## src/rtl/ifetch_stage.sv

```systemverilog
// ifetch_stage: instruction fetch stage with a single outstanding imem request,
// an IF/ID pipeline register and a one-entry skid buffer for decode stalls.
//
// Ports:
//   clk, rst_n            clock, asynchronous active-low reset
//   cur_pc, nxt_pc        current PC and the value the PC register loads this edge
//   hazard_detected       decode stall (holds IF/ID)
//   flush                 taken branch/jump (squashes the fetched instruction)
//   imem_req, imem_addr   instruction memory request and word-aligned address
//   imem_ack, imem_rdata  instruction memory data-valid strobe and data
//   if_id_valid/instr/pc_plus_4  IF/ID register contents
//   fetch_stall           1 = hold the PC (ignored by the PC on a redirect)
//
// Optional feature macro: IFETCH_PERF_CNT_EN adds perf_fetch_cnt (IF/ID loads)
// and perf_stall_cnt (cycles with fetch_stall=1).
module ifetch_stage (
  input  logic        clk,
  input  logic        rst_n,
  input  logic [31:0] cur_pc,
  input  logic [31:0] nxt_pc,
  input  logic        hazard_detected,
  input  logic        flush,
  output logic        imem_req,
  output logic [31:0] imem_addr,
  input  logic        imem_ack,
  input  logic [31:0] imem_rdata,
  output logic        if_id_valid,
  output logic [31:0] if_id_instr,
  output logic [31:0] if_id_pc_plus_4,
  output logic        fetch_stall
`ifdef IFETCH_PERF_CNT_EN
  ,
  output logic [31:0] perf_fetch_cnt,
  output logic [31:0] perf_stall_cnt
`endif
);

  typedef enum logic [1:0] {StIdle, StReq, StHold} state_e;

  state_e      r_state, w_state_nxt;
  logic [31:0] r_req_addr, w_req_addr_nxt;
  logic        r_flush_pending, w_flush_pending_nxt;
  logic [31:0] r_skid_instr, w_skid_instr_nxt;
  logic [31:0] r_skid_pc4, w_skid_pc4_nxt;
  logic        r_valid, w_valid_nxt;
  logic [31:0] r_instr, w_instr_nxt;
  logic [31:0] r_pc4, w_pc4_nxt;
  logic        w_load;
  logic [31:0] w_pc_plus_4;

  // Wraps naturally modulo 2^32.
  assign w_pc_plus_4 = r_req_addr + 32'd4;

  always_comb begin
    w_state_nxt         = r_state;
    w_req_addr_nxt      = r_req_addr;
    w_flush_pending_nxt = r_flush_pending;
    w_skid_instr_nxt    = r_skid_instr;
    w_skid_pc4_nxt      = r_skid_pc4;
    w_valid_nxt         = r_valid;
    w_instr_nxt         = r_instr;
    w_pc4_nxt           = r_pc4;
    w_load              = 1'b0;
    imem_req            = 1'b0;
    imem_addr           = 32'd0;
    fetch_stall         = 1'b1;

    unique case (r_state)
      StIdle: begin
        w_state_nxt    = StReq;
        w_req_addr_nxt = cur_pc;
        if (flush) w_valid_nxt = 1'b0;
      end
      StReq: begin
        imem_req    = 1'b1;
        imem_addr   = {r_req_addr[31:2], 2'b00};
        fetch_stall = !(imem_ack && !hazard_detected && !r_flush_pending);
        if (imem_ack) begin
          if (flush) begin
            // Redirect wins over everything, including a stale pending flush.
            w_valid_nxt         = 1'b0;
            w_flush_pending_nxt = 1'b0;
            w_req_addr_nxt      = nxt_pc;
          end else if (r_flush_pending) begin
            // Data belongs to the squashed path; refetch from the redirected PC.
            w_flush_pending_nxt = 1'b0;
            w_req_addr_nxt      = cur_pc;
          end else if (hazard_detected) begin
            w_skid_instr_nxt = imem_rdata;
            w_skid_pc4_nxt   = w_pc_plus_4;
            w_state_nxt      = StHold;
          end else begin
            w_valid_nxt    = 1'b1;
            w_instr_nxt    = imem_rdata;
            w_pc4_nxt      = w_pc_plus_4;
            w_req_addr_nxt = nxt_pc;
            w_load         = 1'b1;
          end
        end else if (flush) begin
          // Request cannot be withdrawn; remember to discard its data.
          w_flush_pending_nxt = 1'b1;
          w_valid_nxt         = 1'b0;
        end
      end
      StHold: begin
        if (flush) begin
          w_valid_nxt      = 1'b0;
          w_skid_instr_nxt = 32'd0;
          w_skid_pc4_nxt   = 32'd0;
          w_req_addr_nxt   = nxt_pc;
          w_state_nxt      = StReq;
        end else if (!hazard_detected) begin
          w_valid_nxt    = 1'b1;
          w_instr_nxt    = r_skid_instr;
          w_pc4_nxt      = r_skid_pc4;
          w_req_addr_nxt = nxt_pc;
          w_state_nxt    = StReq;
          w_load         = 1'b1;
        end
      end
      default: w_state_nxt = StIdle;
    endcase
  end

  always_ff @(posedge clk or negedge rst_n) begin
    if (!rst_n) begin
      r_state         <= StIdle;
      r_req_addr      <= 32'd0;
      r_flush_pending <= 1'b0;
      r_skid_instr    <= 32'd0;
      r_skid_pc4      <= 32'd0;
      r_valid         <= 1'b0;
      r_instr         <= 32'd0;
      r_pc4           <= 32'd0;
    end else begin
      r_state         <= w_state_nxt;
      r_req_addr      <= w_req_addr_nxt;
      r_flush_pending <= w_flush_pending_nxt;
      r_skid_instr    <= w_skid_instr_nxt;
      r_skid_pc4      <= w_skid_pc4_nxt;
      r_valid         <= w_valid_nxt;
      r_instr         <= w_instr_nxt;
      r_pc4           <= w_pc4_nxt;
    end
  end

  assign if_id_valid     = r_valid;
  assign if_id_instr     = r_instr;
  assign if_id_pc_plus_4 = r_pc4;

`ifdef IFETCH_PERF_CNT_EN
  logic [31:0] r_fetch_cnt, r_stall_cnt;

  always_ff @(posedge clk or negedge rst_n) begin
    if (!rst_n) begin
      r_fetch_cnt <= 32'd0;
      r_stall_cnt <= 32'd0;
    end else begin
      if (w_load)      r_fetch_cnt <= r_fetch_cnt + 32'd1;
      if (fetch_stall) r_stall_cnt <= r_stall_cnt + 32'd1;
    end
  end

  assign perf_fetch_cnt = r_fetch_cnt;
  assign perf_stall_cnt = r_stall_cnt;
`else
  logic w_unused;
  assign w_unused = w_load;
`endif

endmodule

```

## config.mk

```make
export PLATFORM = asap7
export DESIGN_NAME = ifetch_stage
export DESIGN_NICKNAME = d
export VERILOG_FILES = /design/src/rtl/ifetch_stage.sv
export SDC_FILE = /design/constraint.sdc
export NUM_CORES = 1
export LEC_CHECK = 0
export ABC_AREA = 1
export BUFFER_PORTS_ARGS = -buffer_cell BUFx2_ASAP7_75t_R
export CAP_MARGIN = 10
export CELL_PAD_IN_SITES_DETAIL_PLACEMENT = 1
export CELL_PAD_IN_SITES_GLOBAL_PLACEMENT = 1
export CORE_ASPECT_RATIO = 1.4
export CORE_MARGIN = 2
export CORE_UTILIZATION = 41
export CORNER = BC
export CTS_CLUSTER_DIAMETER = 50
export DETAILED_ROUTE_END_ITERATION = 10
export GPL_ROUTABILITY_DRIVEN = 0
export PLACE_DENSITY = 0.83
export SLEW_MARGIN = 20
export SYNTH_ARGS = -nofsm -noshare
export SYNTH_HDL_FRONTEND = slang
export SYNTH_SLANG_ARGS = --single-unit
export TNS_END_PERCENT = 50
```

## constraint.sdc

```tcl
# times in ps, capacitances in fF
create_clock -name clk -period 240 [get_ports clk]
set_clock_uncertainty 20 [all_clocks]
set_input_delay 60 -clock clk [delete_from_list [all_inputs] [get_ports clk]]
set_output_delay 60 -clock clk [all_outputs]
set_load 1 [all_outputs]
```

==> run metrics, run 1 <==
crit share post-route=1.13; Adder-Cell Fraction of Synth Area=0; Switching Fraction=0.388; Inst Count DP=1,628; WS Path Type=flop to output pin; #FFs+latches synth=164; die span in x=19.9 um; Worst Setup Start Kind=flop; largest family of logic cells by synthesized area=compound AO/OA/AOI/OAI gates; clock sinks=164; global-route wire length before repair=6270 um; Layout Nets=1,689; Compound-Gate Fraction of Synth Area=0.252; share of layout cells above drive strength 1=0.356; die height=26.3 um; CTS Buf Count=17; worst-path maximum fanout=6; Worst-Skew Late Latency=60 ps; Via Count=12,100; post-synthesis sequential area ratio=0.427; Comb pwr share=0.536; outcome=complete, but fails checks; Hold Vio Cnt, Final=0; net switching power=2.83 mW; clock share of power=0.173; initial core utilization=0.414; critical path endpoint category=output pin; Total GRT Usage=0.0937; synthesized area=146 um^2; max cap viols=0; Worst EP arrival=191 ps; largest net degree at the start of global routing=71; total global routing overflow=0; synth unique cells=30; fin crit period=271 ps; HPWL Detailed=3010 um; DR DRC count=0; Pleak=108 nW; violated checks=negative setup slack; clk slew on worst S/H paths=11 ps; Slew @ Worst Pin=128 ps; Routed WL=4440 um; IO Port Bufs=197; clk root buf=BUFx8; vias in the first global route=11,300; final setup vio count=116; f_max=3700 MHz; num rows=82; Worst Path Required=160 ps; Rel. slew slack=0.599; xor and xnor area share after synthesis=0; Crit path top cell by count=INVx4; 1st-iter DRT viols=256; TritonCTS clock tree=built; Worst Path Buf+Inv=4; Area Growth Syn to Fin=33.9%; TritonRoute pass-1 iters=4; remaining antenna violation count=0; synthesized-area fraction occupied by and/or/nand/nor cells=0.222; Die Area=524 um^2; CTS H-tree depth=4; WHS=1.21 ps; worst vdd ir=0.0125 V; internal power=4.45 mW; slowest stage delay, CP=51 ps; slowest CP cell=DFFASRHQNx1; core box area=351 um^2; Post-Syn Area per Cell=0.130 um^2; # IOs=200; Seq pwr share=0.291; vias per inst=6.83; final non-filler cell total=1,765; CP delay by family, top=buffers and inverters; drt wl/cell=2.52 um; Synth Instances=1,118; Pins Over Slew Limit=0; crit-path cells=INVx4 -> NOR2x2 -> INVx4 -> BUFx12f -> NOR2x1 -> BUFx3; P per Cell Area=37,300 nW/um^2; ANT cells=0; synthesis warning total=1; maximum clock path buffer count=2; fin worst setup slack=-30.6 ps; Tightest Hold Check Type=primary input to asynchronous set/reset pin; unrepaired setup endpoints after global routing=yes
worst reg2reg max path: stages (launching register included):
cell and delay, ps:
DFFASRHQNx1 42, BUFx6f 18, NOR2x2 13, BUFx3 15, BUFx6f 12, BUFx6f 12
NOR2x2 10, BUFx6f 17, OR3x1 28, BUFx3 23, AO21x1 22, OAI21x1 6
state kept, by name, indices dropped and copies added (netlist names):
name,count
if_id_instr,32
if_id_pc_plus_4,32
r_req_addr,32
r_skid_instr,32
r_skid_pc4,32
r_state,2
if_id_valid,1
r_flush_pending,1
cell usage in the layout, fill, tap and decap left out, drive strengths merged, types with 34 or more instances in the layout:
master     Yosys  final
BUF           88    395
INV          161    171
DFFASRHQN    164    164
TIEHI          1    164
AO21         164    164
AND3          95     95
AND2          92     92
NOR2          87     87
AOI21         76     76
NAND2         69     70
OAI21         43     43
AOI22         34     34
path summary, 6_finish.rpt:
kind / startpoint / end / slack [ps] / cells after the start
worst max-delay path: r_state[1] / imem_addr[29] / -31 / 6
worst min-delay path: rst_n / r_skid_instr[25] / 1 / 2
worst max register to register: r_state[0] / r_req_addr[0] / -14 / 11
worst min register to register: r_skid_pc4[6] / r_skid_pc4[6] / 23 / 1
max in group asynchronous: rst_n / r_state[0] / 114 / 3
min in group clk: cur_pc[19] / r_req_addr[19] / 4 / 4
stage by stage:
stage                      util  setup WS (ps)  setup TNS, ps  area [um^2]  power [mW]
after global routing      0.555          -38.5          -1981          195        7.52
after CTS                 0.532          -29.4           -827          187        6.84
after floorplan               -          0.710              0          153        4.57
after global placement    0.491           1.46              0          173        5.35
final                     0.555          -30.6          -1333          195        7.28
after detailed placement  0.491           1.10              0          173        5.41
cell usage after synthesis:
| master | instances | area (um^2) |
|---|---|---|
| OR4x1 | 4 | 0.408 |
| BUFx3 | 13 | 1.14 |
| OR3x1 | 1 | 0.0875 |
| INVx1 | 156 | 6.82 |
| NOR2x1 | 83 | 7.26 |
| BUFx4f | 2 | 0.233 |
| OR2x2 | 1 | 0.0875 |
| AND2x2 | 92 | 8.05 |
| TIEHIx1 | 1 | 0.0437 |
| BUFx6f | 8 | 1.17 |
| OAI21x1 | 43 | 5.02 |
| OA21x2 | 23 | 2.35 |
| INVx4 | 1 | 0.0875 |
| NAND2x1 | 66 | 5.77 |
| DFFASRHQNx1 | 164 | 62.2 |
| TIELOx1 | 1 | 0.0437 |
| AO22x1 | 1 | 0.131 |
| AND3x1 | 95 | 8.31 |
| AO21x1 | 151 | 13.2 |
| AOI221x1 | 2 | 0.408 |
| OAI22x1 | 3 | 0.437 |
| INVx2 | 4 | 0.233 |
| AO21x2 | 13 | 1.33 |
| AOI21x1 | 76 | 8.86 |
| BUFx2 | 65 | 4.74 |
| AOI22x1 | 34 | 4.96 |
| NAND3x1 | 7 | 1.12 |
| NOR3x1 | 1 | 0.160 |
| NAND2x2 | 3 | 0.437 |
| NOR2x2 | 4 | 0.583 |
layer usage:
metal	wire, um	global-route usage	up-vias
M4	529	0.0399	120
M1	-	-	4389
M2	1420	0.190	6755
M5	142	0.0239	0
M7	0	0	-
M3	2350	0.201	799
M6	0	0	0
cells by family (layout without fill, tap and decap cells):
kind of cell	Yosys count	count (layout)
simple gates	357	358
compound gates	346	346
buf+inv	249	567
flops	164	164
other cells	2	166
area by class of cell:
class | count | area, um^2
Fill cell | 2552 | 156
Tie cell | 166 | 7.26
Multi-Input combinational cell | 704 | 71.0
Timing Repair Buffer | 374 | 35.0
Sequential cell | 164 | 62.2
Clock buffer | 21 | 6.18
Tap cell | 164 | 4.78
Clock inverter | 11 | 1.27
Inverter | 161 | 7.32
power by group through the flow:
stage,Sequential (mW),Clock [mW],Combinational (mW)
detailed placement,2.13,0,3.28
global route,2.14,1.30,4.07
CTS,2.11,1.27,3.46
global placement,2.12,0,3.23
floorplan,2.03,0,2.54
finish,2.12,1.26,3.90
what timing repair did:
action	in CTS	in global routing
setup buffers	6	19
hold endpoints to repair	53	0
hold buffers	63	0
pin swaps	6	73
gates resized for setup	50	111
endpoints found under the setup margin	35	164
cloned	4	14
(Power assumes the default switching activity.)
==> inputs of run 2 (changes only) <==
Settings changed: CORE_UTILIZATION 41 to 45, PLACE_DENSITY 0.83 to 0.86, SKIP_LAST_GASP set to 1.
Clock period 240 ps to 308 ps, I/O delays scaled along.
==> run 2 against run 1 <==
  * Via count fell by 10%
  * Power is 34% lower
  * Worst hold slack improved by 2.1 ps
  * Sequential share of layout area is 3.9 points higher
  * The flow now finishes without violations
==> run metrics, run 2 (synthesis gave the netlist of run 1 again) <==
worst vdd ir=0.00719 V; Pleak=84.8 nW; worst-path maximum fanout=19; Layout Nets=1,546; Total GRT Usage=0.0909; r2r worst-path depth=8; share of layout cells above drive strength 1=0.278; worst r2r dst=r_skid_instr[11]; Area Growth Syn to Fin=19.3%; Worst Path Required=211 ps; largest net degree at the start of global routing=71; Tightest Hold Check Type=primary input to asynchronous set/reset pin; # IOs=200; clk root buf=BUFx4; clock sinks=164; internal power=2.87 mW; Inst Count DP=1,576; drt wl/cell=2.26 um; die height=25.3 um; initial core utilization=0.457; final core utilization=0.546; leading cell type in the layout, fill and taps excluded=BUFx2; f_max=3270 MHz; CTS Buf Count=17; P per Cell Area=27,700 nW/um^2; Via Count=10,800; global-route wire length before repair=5680 um; Die Area=486 um^2; final non-filler cell total=1,614; Switching Fraction=0.403; total global routing overflow=0; clock share of power=0.154; Worst Setup Start Kind=flop; WHS=3.33 ps; Worst-Skew Late Latency=65 ps; fin crit period=305 ps; die span in x=19.2 um; minimum setup slack among reg-to-reg paths=30 ps; num rows=78; DR DRC count=0; Pins Over Slew Limit=0; vias per inst=6.71; Rel. slew slack=0.459; outcome=completed; TritonCTS clock tree=built; remaining antenna violation count=0; Comb pwr share=0.496; unrepaired setup endpoints after global routing=yes; Worst EP arrival=208 ps; most frequent cells in the layout=BUFx2 (198), DFFASRHQNx1 (164), TIEHIx1 (164), INVx1 (156), AO21x1 (151); core box area=318 um^2; maximum clock path buffer count=2; WS Path Type=flop to output pin; Routed WL=3650 um; crit path from=r_state[1]; Slew @ Worst Pin=173 ps; Reg-to-Reg Start=r_state[0]; vias in the first global route=10,300; 1st-iter DRT viols=173; HPWL Detailed=2870 um; final setup vio count=0; TritonRoute pass-1 iters=4; crit share post-route=0.992; CTS H-tree depth=4; overall power=4.81 mW; critical path endpoint category=output pin; Seq pwr share=0.350; IO Port Bufs=197; max cap viols=0; ANT cells=0; clk slew on worst S/H paths=13 ps; net switching power=1.94 mW; Hold Vio Cnt, Final=0
## run 2: worst max-delay path: stages, from the launching register on
cell	delay [ps]
DFFASRHQNx1	51
INVx4	12
NOR2x2	13
INVx3	12
BUFx12f	17
NOR2x1	11
BUFx2	18
## run 2: power by group through the flow
| stage | combinational, mW | clock [mW] | sequential (mW) |
|---|---|---|---|
| 6_report | 2.38 | 0.740 | 1.68 |
| 4_1_cts | 2.40 | 0.747 | 1.68 |
| 5_1_grt | 2.51 | 0.773 | 1.70 |
| 2_1_floorplan | 1.98 | 0 | 1.58 |
| 3_3_place_gp | 2.33 | 0 | 1.69 |
| 3_5_place_dp | 2.37 | 0 | 1.70 |
## run 2: layout make-up
type / instances / area, um^2
fillers: 2369 / 145
inverters: 161 / 7.17
clock inverters: 9 / 0.802
flip-flops and latches: 164 / 62.2
repair buffers: 232 / 18.4
multi-input cells: 703 / 69.0
clock buffers: 23 / 4.43
tie cells: 166 / 7.26
well taps: 156 / 4.55
## run 2: how the worst max path moves through the flow
stage               cells past startpoint        endpoint  slack (ps)
CTS                                     6   imem_addr[19]           2
finish                                  6   imem_addr[19]           3
detailed placement                      8  r_skid_pc4[17]          18
floorplan                               3     fetch_stall          54
global route                            6   imem_addr[19]          -4
global placement                        8  r_skid_pc4[21]          23
## run 2: repair_timing
item,in CTS,in global routing
setup buffers,2,3
endpoints found under the setup margin,18,29
hold buffers,0,1
gates resized for setup,2,1
hold endpoints to repair,0,1
## run 2: per-layer routing
layer,GRT usage,wire length [um],vias to the layer above
M1,-,-,4102
M2,0.185,1300,6018
M3,0.192,1850,599
M4,0.0366,362,115
M5,0.0293,134,0
M6,0,0,0
M7,0,0,-
## run 2: per-stage QoR
| stage | setup TNS, ps | worst slack (ps) | instance area, um^2 |
|---|---|---|---|
| global placement | 0 | 22.9 | 168 |
| detailed placement | 0 | 18.1 | 168 |
| floorplan | 0 | 54.0 | 153 |
| CTS | 0 | 1.66 | 173 |
| finish | 0 | 2.58 | 174 |
| global route | -19.5 | -4.07 | 174 |
